--- src/rtl/fht_twiddle_seq.sv ---
// Twiddle ROM address sequencer for a radix-2 FHT: walks stages and butterflies, tags ROM output.
// Optional stall statistics counter enabled by defining FHT_TWIDDLE_SEQ_STAT_EN.
module fht_twiddle_seq #(
    parameter int A_BIT = 6,
    parameter int S_BIT = 3,
    parameter int GAP   = 0
) (
    input  logic             iCLK,
    input  logic             iRESET,
    input  logic             iSTART,
    input  logic             iSTALL,
    output logic [A_BIT-1:0] oROM_ADDR,
    output logic             oST_ZERO,
    output logic             oVALID,
    output logic [S_BIT-1:0] oSTAGE,
    output logic [A_BIT-1:0] oBF_IDX,
    output logic             oLAST,
    output logic             oBUSY,
    output logic             oDONE
`ifdef FHT_TWIDDLE_SEQ_STAT_EN
    ,
    output logic [15:0]      oSTALL_CNT
`endif
);

    typedef enum logic [1:0] {
        ST_IDLE,
        ST_RUN,
        ST_GAP,
        ST_FLUSH
    } state_t;

    state_t             state_reg, state_next;
    logic [S_BIT-1:0]   s_reg, s_next;
    logic [A_BIT-1:0]   b_reg, b_next;
    logic [3:0]         gap_cnt_reg, gap_cnt_next;
    logic [A_BIT-1:0]   addr_reg, addr_next;
    logic               st_zero_reg, st_zero_next;
    logic               valid_reg, valid_next;
    logic [S_BIT-1:0]   stage_tag_reg, stage_tag_next;
    logic [A_BIT-1:0]   bf_tag_reg, bf_tag_next;
    logic               last_tag_reg, last_tag_next;
    logic               done_reg, done_next;
    logic               load_addr;
    logic               issue;
    logic               last_bf;
    logic               last_stage;
    logic [A_BIT-1:0]   k_next;

    assign issue      = (state_reg == ST_RUN) && !iSTALL;
    assign last_bf    = (b_reg == {A_BIT{1'b1}});
    assign last_stage = (s_reg == S_BIT'(A_BIT));

    always_comb begin
        state_next   = state_reg;
        s_next       = s_reg;
        b_next       = b_reg;
        gap_cnt_next = gap_cnt_reg;
        load_addr    = 1'b0;
        done_next    = 1'b0;
        case (state_reg)
            ST_IDLE: begin
                if (iSTART) begin
                    state_next = ST_RUN;
                    s_next     = '0;
                    b_next     = '0;
                    load_addr  = 1'b1;
                end
            end
            ST_RUN: begin
                if (issue) begin
                    load_addr = 1'b1;
                    if (last_bf) begin
                        b_next = '0;
                        if (last_stage) begin
                            s_next     = '0;
                            state_next = ST_FLUSH;
                        end else begin
                            s_next = s_reg + S_BIT'(1);
                            if (GAP > 0) begin
                                state_next   = ST_GAP;
                                gap_cnt_next = 4'(GAP - 1);
                            end
                        end
                    end else begin
                        b_next = b_reg + A_BIT'(1);
                    end
                end
            end
            ST_GAP: begin
                if (gap_cnt_reg == 4'd0) begin
                    state_next = ST_RUN;
                end else begin
                    gap_cnt_next = gap_cnt_reg - 4'd1;
                end
            end
            ST_FLUSH: begin
                state_next = ST_IDLE;
                done_next  = 1'b1;
            end
            default: begin
                state_next = ST_IDLE;
            end
        endcase
    end

    // Stage s uses only the low s bits of b, scaled up to span the full ROM.
    genvar gi;
    generate
        for (gi = 0; gi < A_BIT; gi++) begin : g_mask
            assign k_next[gi] = b_next[gi] & (int'(s_next) > gi);
        end
    endgenerate

    always_comb begin
        addr_next    = addr_reg;
        st_zero_next = st_zero_reg;
        if (load_addr) begin
            addr_next    = k_next << (A_BIT - int'(s_next));
            st_zero_next = (s_next == '0) && (state_next != ST_FLUSH);
        end
    end

    // Tags trail the issue by one cycle to line up with the ROM read latency.
    always_comb begin
        valid_next     = issue;
        stage_tag_next = issue ? s_reg : '0;
        bf_tag_next    = issue ? b_reg : '0;
        last_tag_next  = issue && last_bf;
    end

    always_ff @(posedge iCLK) begin
        if (!iRESET) begin
            state_reg     <= ST_IDLE;
            s_reg         <= '0;
            b_reg         <= '0;
            gap_cnt_reg   <= '0;
            addr_reg      <= '0;
            st_zero_reg   <= 1'b0;
            valid_reg     <= 1'b0;
            stage_tag_reg <= '0;
            bf_tag_reg    <= '0;
            last_tag_reg  <= 1'b0;
            done_reg      <= 1'b0;
        end else begin
            state_reg     <= state_next;
            s_reg         <= s_next;
            b_reg         <= b_next;
            gap_cnt_reg   <= gap_cnt_next;
            addr_reg      <= addr_next;
            st_zero_reg   <= st_zero_next;
            valid_reg     <= valid_next;
            stage_tag_reg <= stage_tag_next;
            bf_tag_reg    <= bf_tag_next;
            last_tag_reg  <= last_tag_next;
            done_reg      <= done_next;
        end
    end

    assign oROM_ADDR = addr_reg;
    assign oST_ZERO  = st_zero_reg;
    assign oVALID    = valid_reg;
    assign oSTAGE    = stage_tag_reg;
    assign oBF_IDX   = bf_tag_reg;
    assign oLAST     = last_tag_reg;
    assign oBUSY     = (state_reg != ST_IDLE);
    assign oDONE     = done_reg;

`ifdef FHT_TWIDDLE_SEQ_STAT_EN
    logic [15:0] stall_cnt_reg;

    always_ff @(posedge iCLK) begin
        if (!iRESET) begin
            stall_cnt_reg <= '0;
        end else if ((state_reg == ST_IDLE) && iSTART) begin
            stall_cnt_reg <= '0;
        end else if ((state_reg == ST_RUN) && iSTALL && (stall_cnt_reg != 16'hFFFF)) begin
            stall_cnt_reg <= stall_cnt_reg + 16'd1;
        end
    end

    assign oSTALL_CNT = stall_cnt_reg;
`endif

endmodule

--- config.mk ---
export PLATFORM = asap7
export DESIGN_NAME = fht_twiddle_seq
export DESIGN_NICKNAME = d
export VERILOG_FILES = /design/src/rtl/fht_twiddle_seq.sv
export SDC_FILE = /design/constraint.sdc
export NUM_CORES = 1
export LEC_CHECK = 0
export BUFFER_PORTS_ARGS = -buffer_cell BUFx2_ASAP7_75t_R
export CAP_MARGIN = 25
export CORE_ASPECT_RATIO = 1.4
export CORE_MARGIN = 1
export CORE_UTILIZATION = 48
export CORNER = WC
export DETAILED_ROUTE_END_ITERATION = 16
export PLACE_DENSITY = 0.68
export SLEW_MARGIN = 5
export SYNTH_ARGS = -nofsm -noshare
export SYNTH_HDL_FRONTEND = slang
export SYNTH_SLANG_ARGS = --single-unit
export TNS_END_PERCENT = 30
--- constraint.sdc ---
# times in ps, capacitances in fF
create_clock -name iCLK -period 710 [get_ports iCLK]
set_input_delay 106.5 -clock iCLK [delete_from_list [all_inputs] [get_ports iCLK]]
set_output_delay 106.5 -clock iCLK [all_outputs]
set_load 2 [all_outputs]
==> results.ini, run 1 <==
[worst_setup_path]
r2r_end = oROM_ADDR[3]
reg2reg_from = b_reg[0]
criticalPathCategory = register to register
rrSetupSlack_ps = 103
startpoint_type = register
rr_worst_depth = 7
crit_path_end_kind = register
path_max_fanout = 11
required_ps = 765
crit_arrival_ps = 662

[global_route]
grt_max_degree = 25
grt_pass1_wl_um = 786
grt_pass1_vias = 1748
grt_overflow = 0
grtUsageTotal_pct = 6.75

[clock_network]
h-tree-depth = 2
clk_pin_slew_ps = 52
cts_tree = done
clock_tree.root_cell = BUFx2
cts-buffers-inserted = 5
clock_path_buffers = 2
cts_hold_buf = 0
cts.sinks = 34
post_cts_resize_count = 0
post-cts-setup-buffers = 0
insertion_delay_ps = 77

[layout]
final_cells = 307
layout_commonest_cell = DFFHQNx1
final_nets = 246
drive_above_1_share_pct = 35.4
multi_input_comb_area_um2 = 14.8
n_antenna_cell = 0
fillers = 311
final_cell_mix = DFFHQNx1 (34), INVx1 (32), BUFx2 (29)
syn_to_final_growth_pct = 13.0
post-route-util_pct = 56.8
register_area_um2 = 9.91

[routing]
avgViaCountPerCell = 6.14
dr.first_iter.drc_count = 51
drt_first_pass_iters = 4
vias = 1885
route.detailed.drc = 0
antenna_left = 0
wl_um = 469
wl_per_cell_um = 1.53

[sta]
skew_ps = 7.57
clock.fmax_mhz = 1650
tns_ps = 0
tightest_slew_ps = 159
hold_viol = 0
relSlewSlack_pct = 50.4
finalCritPeriodShare_pct = 85.5
period_minus_slack_ps = 607
slew_viol_final = 0
grt_setup_unrepaired = no
setup_viol = 0
hold_ws_ps = 89.4

[logic_synthesis]
synth_comb_area_leader = simple AND/OR/NAND/NOR gates
synth_cell_types = 37
synth_top_area_cell = DFFHQNx1
synth_flop_cell = DFFHQNx1
synth_compound_area_share_pct = 20.2
synthCells = 222
netlist.area_leader.share_pct = 36.2
ys_seq_area_share_pct = 36.2
synth_nets = 226
synth_seq_cells = 34
synth-simple-area-share_pct = 31.0
synthXorXnorAreaFrac_pct = 2.92
async_flop_share_pct = 0
syn_area_per_cell_um2 = 0.124
yosys_warnings = 1
synthTopCellsByArea = DFFHQNx1 (36%), AND2x2 (6.4%), NOR2x1 (5.4%), OA21x2 (5.2%), INVx1 (5.1%)
synth_area_um2 = 27.4
synth_fa_ha_area_share_pct = 0

[power_and_ir_drop]
power_density_nw_per_um2 = 2980
power_uw = 92.2
ir_worst_vdd_uv = 1020
p_leak_uw = 0.411

[floorplanning]
initial_core_util_pct = 50.2
core_um2 = 54.6
num_io_pins = 24
die_x_um = 8.39
die_y_um = 10.9
die-area_um2 = 91.8
rows = 32

[worst_hold_path]
worst_hold_startpoint = gap_cnt_reg[3]
holdPathStages = 1
hp-class = register to register
holdPathEnd = gap_cnt_reg[3]

[status]
outcome = completed

[placement]
io_buffers = 23
finalWeightedCongestion = 0.490
dp_cells = 299
place_hpwl_um = 350

[run]
cap_violations = 0

==> layout make-up <==
cell class / count / area share, %
inverter: 33 / 4.80
timing repair buffer: 24 / 5.65
tap: 64 / 6.02
clock buffer: 8 / 3.62
multi-input combinational: 144 / 47.9
sequential: 34 / 32.0
==> Yosys cell counts (4+ instances only) <==
library cell and n:
AO21x1 13, XNOR2x2 5, AND3x1 14, OA21x2 14, NOR2x1 17, NAND2x1 11, INVx1 32, AND2x2 20
DFFHQNx1 34, OR3x1 9, OA211x2 4, AND4x1 4
==> metrics by stage <==
step,worst slack [ps],instance area (µm²)
2_1_floorplan,101,27.4
3_3_place_gp,92.9,29.9
3_5_place_dp,88.8,29.9
4_1_cts,106,31.0
5_1_grt,82.3,31.0
6_report,103,31.0
==> cell families after synthesis <==
kind of cell / Yosys count
simple gates: 91
compound gates: 48
buf+inv: 44
flops: 34
xor+xnor: 5
==> worst max-delay path by stage <==
stage          cells past startpoint           end     start  slack [ps]
6_report                           7  oROM_ADDR[3]  b_reg[0]         103
3_3_place_gp                       8  oROM_ADDR[3]    iSTALL          93
4_1_cts                            7  oROM_ADDR[3]  b_reg[0]         106
2_1_floorplan                     10  oROM_ADDR[3]    iSTALL         101
3_5_place_dp                       8  oROM_ADDR[3]    iSTALL          89
5_1_grt                            7  oROM_ADDR[3]  b_reg[0]          82
==> worst max-delay path, stage by stage, from the launching register on <==
cell and delay, ps:
DFFHQNx1 126, OR4x1 78, OR5x1 80, OR5x1 92, NAND2x1 71, AO21x1 47
AND4x1 44, AO221x2 45
==> metal layers <==
layer | track usage (%) | wire, µm | share of wire, % | up-vias
M3 | 14.2 | 245 | 52 | 82
M1 | - | - | - | 786
M7 | 0 | 0 | 0 | -
M2 | 14.0 | 165 | 35 | 1002
M6 | 0 | 0 | 0 | 0
M5 | 2.05 | 11 | 2.3 | 0
M4 | 2.45 | 47 | 10 | 15
==> report_power, final <==
part	internal, µW	switching [µW]
clock	23.2	15.1
combinational	3.56	4.18
sequential	45.1	0.647
Note: power is estimated with default switching activity, not from simulation.
==> run 2, diff against run 1 <==
- CORE_ASPECT_RATIO: 1.4 -> 0.5
==> results.ini, run 2 (same netlist as run 1, synthesis figures left out) <==
[status]
outcome = completed  ; unchanged

[sta]
setup_viol = 0  ; unchanged
grt_setup_unrepaired = no  ; unchanged
tightest_slew_ps = 160  ; was 159 ps
relSlewSlack_pct = 50.1  ; was 50.4%
period_minus_slack_ps = 606  ; was 607 ps
skew_ps = 4.54  ; was 7.57 ps
tns_ps = 0  ; unchanged
finalCritPeriodShare_pct = 85.3  ; was 85.5%
slew_viol_final = 0  ; unchanged
clock.fmax_mhz = 1650  ; about the same
hold_viol = 0  ; unchanged
hold_ws_ps = 91.9  ; was 89.4 ps

[routing]
vias = 1961  ; was 1,885
wl_um = 506  ; was 469 µm
antenna_left = 0  ; unchanged
drt-m2-wl_um = 228  ; was 165 µm
wl_per_cell_um = 1.80  ; was 1.53 µm
route.m4.wl_um = 56  ; was 47 µm
drt_first_pass_iters = 4  ; unchanged
dr.first_iter.drc_count = 37  ; was 51
dr_wl_m3_um = 212  ; was 245 µm
route.detailed.drc = 0  ; unchanged
avgViaCountPerCell = 6.98  ; was 6.14

[worst_setup_path]
r2r_end = oROM_ADDR[3]  ; unchanged
cp_common_cell = OR5x1  ; unchanged
reg2reg_from = b_reg[0]  ; unchanged
crit_path_end = oROM_ADDR[3]  ; unchanged
startpoint_type = register  ; unchanged
criticalPathCategory = register to register  ; unchanged
startpoint = b_reg[0]  ; unchanged
path_max_fanout = 11  ; unchanged
crit_chain = OR4x1 -> OR5x1 -> OR5x1 -> NAND2x1 -> AO21x1 -> AND4x1 -> AO221x2  ; unchanged
cpMaxStageDelayCell = DFFHQNx1  ; unchanged
crit_path_end_kind = register  ; unchanged
crit_arrival_ps = 666  ; was 662 ps
required_ps = 771  ; was 765 ps
rr_worst_depth = 7  ; unchanged
rrSetupSlack_ps = 104  ; was 103 ps
slowest_delay_ps = 124  ; was 126 ps

[floorplanning]
die_x_um = 12.7  ; was 8.39 µm
rows = 19  ; was 32
initial_core_util_pct = 50.3  ; was 50.2%
die-area_um2 = 93.2  ; was 91.8 µm²
die_y_um = 7.35  ; was 10.9 µm
core_um2 = 54.6  ; about the same
num_io_pins = 24  ; unchanged

[placement]
place_hpwl_um = 367  ; was 350 µm
dp_cells = 273  ; was 299
io_buffers = 23  ; unchanged
finalWeightedCongestion = 0.557  ; was 0.490
placed_area_um2 = 29.1  ; was 29.9 µm²

[clock_network]
cts-buffers-inserted = 5  ; unchanged
clk_pin_slew_ps = 33  ; was 52 ps
post-cts-setup-buffers = 0  ; unchanged
cts.sinks = 34  ; unchanged
clock_path_buffers = 2  ; unchanged
insertion_delay_ps = 80  ; was 77 ps
cts_hold_buf = 0  ; unchanged
post_cts_resize_count = 0  ; unchanged
h-tree-depth = 2  ; unchanged
cts_tree = done  ; unchanged
clock_tree.root_cell = BUFx4  ; was BUFx2

[global_route]
grt_pass1_wl_um = 840  ; was 786 µm
grt_overflow = 0  ; unchanged
grt_use_m2_pct = 16.6  ; was 14.0%
grtUsageTotal_pct = 7.15  ; was 6.75%
grt_use_m3_pct = 12.9  ; was 14.2%
use_m4_pct = 3.60  ; was 2.45%
grt-busiest-layer = M2  ; was M3
grt_max_degree = 25  ; unchanged
grt_pass1_vias = 1765  ; was 1,748

[layout]
syn_to_final_growth_pct = 10.7  ; was 13.0%
n_antenna_cell = 0  ; unchanged
drive_above_1_share_pct = 35.4  ; unchanged
final_nets = 246  ; unchanged
final_cells = 281  ; was 307
final_cell_mix = DFFHQNx1 (34), INVx1 (32), BUFx2 (24)  ; was DFFHQNx1 (34), INVx1 (32), BUFx2 (29)
final_area_um2 = 30.4  ; was 31.0 µm²
layout_commonest_cell = DFFHQNx1  ; unchanged

[power_and_ir_drop]
p_leak_uw = 0.415  ; was 0.411 µW
ir_worst_vdd_uv = 1530  ; was 1020 µV
power_uw = 97.5  ; was 92.2 µW
power_density_nw_per_um2 = 3210  ; was 2980 nW/µm²

[run]
cap_violations = 0  ; unchanged

[worst_hold_path]
worst_hold_startpoint = gap_cnt_reg[3]  ; unchanged
hp-class = register to register  ; unchanged

run 2: cell count changes in the layout (fill, tap and decap cells not counted):
cell   before  now
BUFx4       0    5
BUFx2      29   24
run 2: critical path, delay by kind of cell, from the launching register on:
family / cells / cell delay [ps]
compound gates: 2 / 94
flops: 1 / 123
simple gates: 5 / 367
run 2: layer usage:
layer	up-vias	share of wire (%)
M7	-	0
M6	0	0
M5	0	2.0
M4	14	11
M3	120	42
M2	1041	45
M1	786	-
run 2: metrics by stage:
stage | utilization, % | setup WS (ps)
6_report | 55.7 | 104
2_1_floorplan | - | 101
3_3_place_gp | 53.3 | 95.3
4_1_cts | 55.7 | 108
3_5_place_dp | 53.3 | 83.7
5_1_grt | 55.7 | 89.4
run 2: cell type report:
type	count	area (µm²)
Sequential cell	34	9.91
Clock buffer	8	1.27
Fill cell	289	24.2
Inverter	33	1.49
Timing Repair Buffer	24	1.75
Tap cell	38	1.11
Multi-Input combinational cell	144	14.8
run 2: power breakdown:
part           internal (µW)  switching [µW]  leakage [µW]
sequential              45.3           0.670        0.0870
combinational           3.57            4.26         0.303
clock                   27.6            15.7        0.0243
total                   76.4            20.6         0.415
run 2: worst min path at each step:
stage	end	cells after the start	slack (ps)
6_report	gap_cnt_reg[3]	1	92
2_1_floorplan	gap_cnt_reg[3]	1	86
4_1_cts	gap_cnt_reg[3]	1	92
5_1_grt	gap_cnt_reg[3]	1	98
3_3_place_gp	gap_cnt_reg[3]	1	89
3_5_place_dp	gap_cnt_reg[3]	1	91
==> run 3, diff against run 2 <==
- BUFFER_PORTS_ARGS: -buffer_cell BUFx2_ASAP7_75t_R -> -buffer_cell BUFx4_ASAP7_75t_R
==> results.ini, run 3 (same netlist as run 1, synthesis figures left out) <==
[floorplanning]
num_io_pins = 24  ; unchanged
die_x_um = 12.7  ; unchanged
rows = 19  ; unchanged
initial_core_util_pct = 50.3  ; unchanged
core_um2 = 54.6  ; unchanged
die_y_um = 7.35  ; unchanged
die-area_um2 = 93.2  ; unchanged

[sta]
hold_viol = 0  ; unchanged
finalCritPeriodShare_pct = 84.4  ; was 85.3%
tightest_slew_ps = 161  ; was 160 ps
tns_ps = 0  ; unchanged
clock.fmax_mhz = 1670  ; was 1650 MHz
skew_ps = 4.45  ; was 4.54 ps
relSlewSlack_pct = 49.7  ; was 50.1%
setup_viol = 0  ; unchanged
slew_viol_final = 0  ; unchanged
period_minus_slack_ps = 599  ; was 606 ps
grt_setup_unrepaired = no  ; unchanged
hold_ws_ps = 90.0  ; was 91.9 ps

[power_and_ir_drop]
p_leak_uw = 0.452  ; was 0.415 µW
netSwitchingPower_uw = 20.8  ; was 20.6 µW
ir_worst_vdd_uv = 1650  ; was 1530 µV
comb_power_share_pct = 8.9  ; was 8.3%
p_clk_share_pct = 44.2  ; was 44.4%
power_density_nw_per_um2 = 3160  ; was 3210 nW/µm²
seqPwrFrac_pct = 46.9  ; was 47.2%
p_int_uw = 76.9  ; was 76.4 µW
swShare_pct = 21.2  ; about the same

[worst_setup_path]
startpoint_type = register  ; unchanged
criticalPathCategory = register to register  ; unchanged
crit_path_end_kind = register  ; unchanged
rrSetupSlack_ps = 111  ; was 104 ps
required_ps = 772  ; was 771 ps
startpoint = b_reg[0]  ; unchanged
r2r_end = oROM_ADDR[5]  ; was oROM_ADDR[3]
path_max_fanout = 11  ; unchanged
crit_arrival_ps = 661  ; was 666 ps
reg2reg_from = b_reg[0]  ; unchanged
cp_common_cell = OR5x1  ; unchanged
crit_path_end = oROM_ADDR[5]  ; was oROM_ADDR[3]
crit_chain = OR4x1 -> OR5x1 -> OR5x1 -> NAND2x1 -> AO21x1 -> AND5x1 -> OA21x2  ; was OR4x1 -> OR5x1 -> OR5x1 -> NAND2x1 -> AO21x1 -> AND4x1 -> AO221x2
cpMaxStageDelayCell = DFFHQNx1  ; unchanged
slowest_delay_ps = 122  ; was 124 ps
rr_worst_depth = 7  ; unchanged

[routing]
drt_first_pass_iters = 2  ; was 4
avgViaCountPerCell = 6.94  ; was 6.98
drt-m2-wl_um = 230  ; was 228 µm
wl_per_cell_um = 1.84  ; was 1.80 µm
vias = 1950  ; was 1,961
route.m4.wl_um = 56  ; unchanged
antenna_left = 0  ; unchanged
route.detailed.drc = 0  ; unchanged
wl_um = 517  ; was 506 µm
dr_wl_m3_um = 221  ; was 212 µm
dr.first_iter.drc_count = 73  ; was 37

[global_route]
grt_max_degree = 25  ; unchanged
grt_overflow = 0  ; unchanged
grt_pass1_wl_um = 822  ; was 840 µm
grtUsageTotal_pct = 7.05  ; was 7.15%
grt_pass1_vias = 1732  ; was 1,765

[clock_network]
h-tree-depth = 2  ; unchanged
clk_pin_slew_ps = 34  ; was 33 ps
cts_hold_buf = 0  ; unchanged
post_cts_resize_count = 0  ; unchanged
post-cts-setup-buffers = 0  ; unchanged
cts-buffers-inserted = 5  ; unchanged
cts_tree = done  ; unchanged
clock_tree.root_cell = BUFx4  ; unchanged
insertion_delay_ps = 80  ; about the same
clock_path_buffers = 2  ; unchanged
cts.sinks = 34  ; unchanged

[layout]
fillers = 301  ; was 289
multi_input_comb_area_um2 = 14.8  ; unchanged
syn_to_final_growth_pct = 13.2  ; was 10.7%
register_area_um2 = 9.91  ; unchanged
drive_above_1_share_pct = 35.4  ; unchanged
n_antenna_cell = 0  ; unchanged
final_area_um2 = 31.0  ; was 30.4 µm²
layout_commonest_cell = DFFHQNx1  ; unchanged
final_cell_mix = DFFHQNx1 (34), INVx1 (32), BUFx4 (28)  ; was DFFHQNx1 (34), INVx1 (32), BUFx2 (24)
post-route-util_pct = 56.9  ; was 55.7%
final_nets = 246  ; unchanged

[placement]
finalWeightedCongestion = 0.546  ; was 0.557
place_hpwl_um = 367  ; unchanged
io_buffers = 23  ; unchanged
placed_area_um2 = 29.8  ; was 29.1 µm²

[status]
outcome = completed  ; unchanged

[run]
cap_violations = 0  ; unchanged

[worst_hold_path]
hp-class = register to register  ; unchanged

[run 3: layout make-up]
class,instances,share of cell area [%]
repair buffers,24,7.80
well taps,38,3.57
clock buffers,8,4.09
flip-flops and latches,34,31.9
inverters,33,4.79
multi-input cells,144,47.8
[run 3: critical path: cells and delay by family (launching register included)]
kind               cells  cell delay (ps)
AOI/OAI and AO/OA      2               80
and+or+nand+nor        5              377
DFF                    1              122
[run 3: per-stage QoR]
stage / instances / total power (µW) / setup slack (ps)
floorplan: 222 / 55.0 / 101
global placement: 273 / 56.4 / 90.7
detailed placement: 273 / 56.4 / 83.6
CTS: 281 / 98.3 / 114
global route: 281 / 100 / 93.1
finish: 281 / 98.1 / 111
[run 3: layer usage]
metal	vias to the layer above	global-route usage, %
M1	786	-
M2	1028	17.0
M3	120	13.0
M4	14	2.88
M5	2	1.35
M6	0	0
M7	-	0
[run 3: worst min path at each step]
stage	start	to	slack (ps)	depth (start not counted)
after floorplan	gap_cnt_reg[3]	gap_cnt_reg[3]	86	1
after global placement	gap_cnt_reg[3]	gap_cnt_reg[3]	88	1
after detailed placement	gap_cnt_reg[3]	gap_cnt_reg[3]	90	1
after CTS	gap_cnt_reg[3]	gap_cnt_reg[3]	90	1
after global routing	gap_cnt_reg[3]	gap_cnt_reg[3]	92	1
final	gap_cnt_reg[3]	gap_cnt_reg[3]	90	1
[run 3: power groups by stage]
| stage | Combinational [µW] | Sequential [µW] | Clock (µW) |
|---|---|---|---|
| after floorplan | 7.64 | 47.3 | 0 |
| after global placement | 8.67 | 47.8 | 0 |
| after detailed placement | 8.64 | 47.8 | 0 |
| after CTS | 8.71 | 46.0 | 43.6 |
| after global routing | 9.07 | 46.0 | 45.1 |
| final | 8.71 | 46.0 | 43.4 |
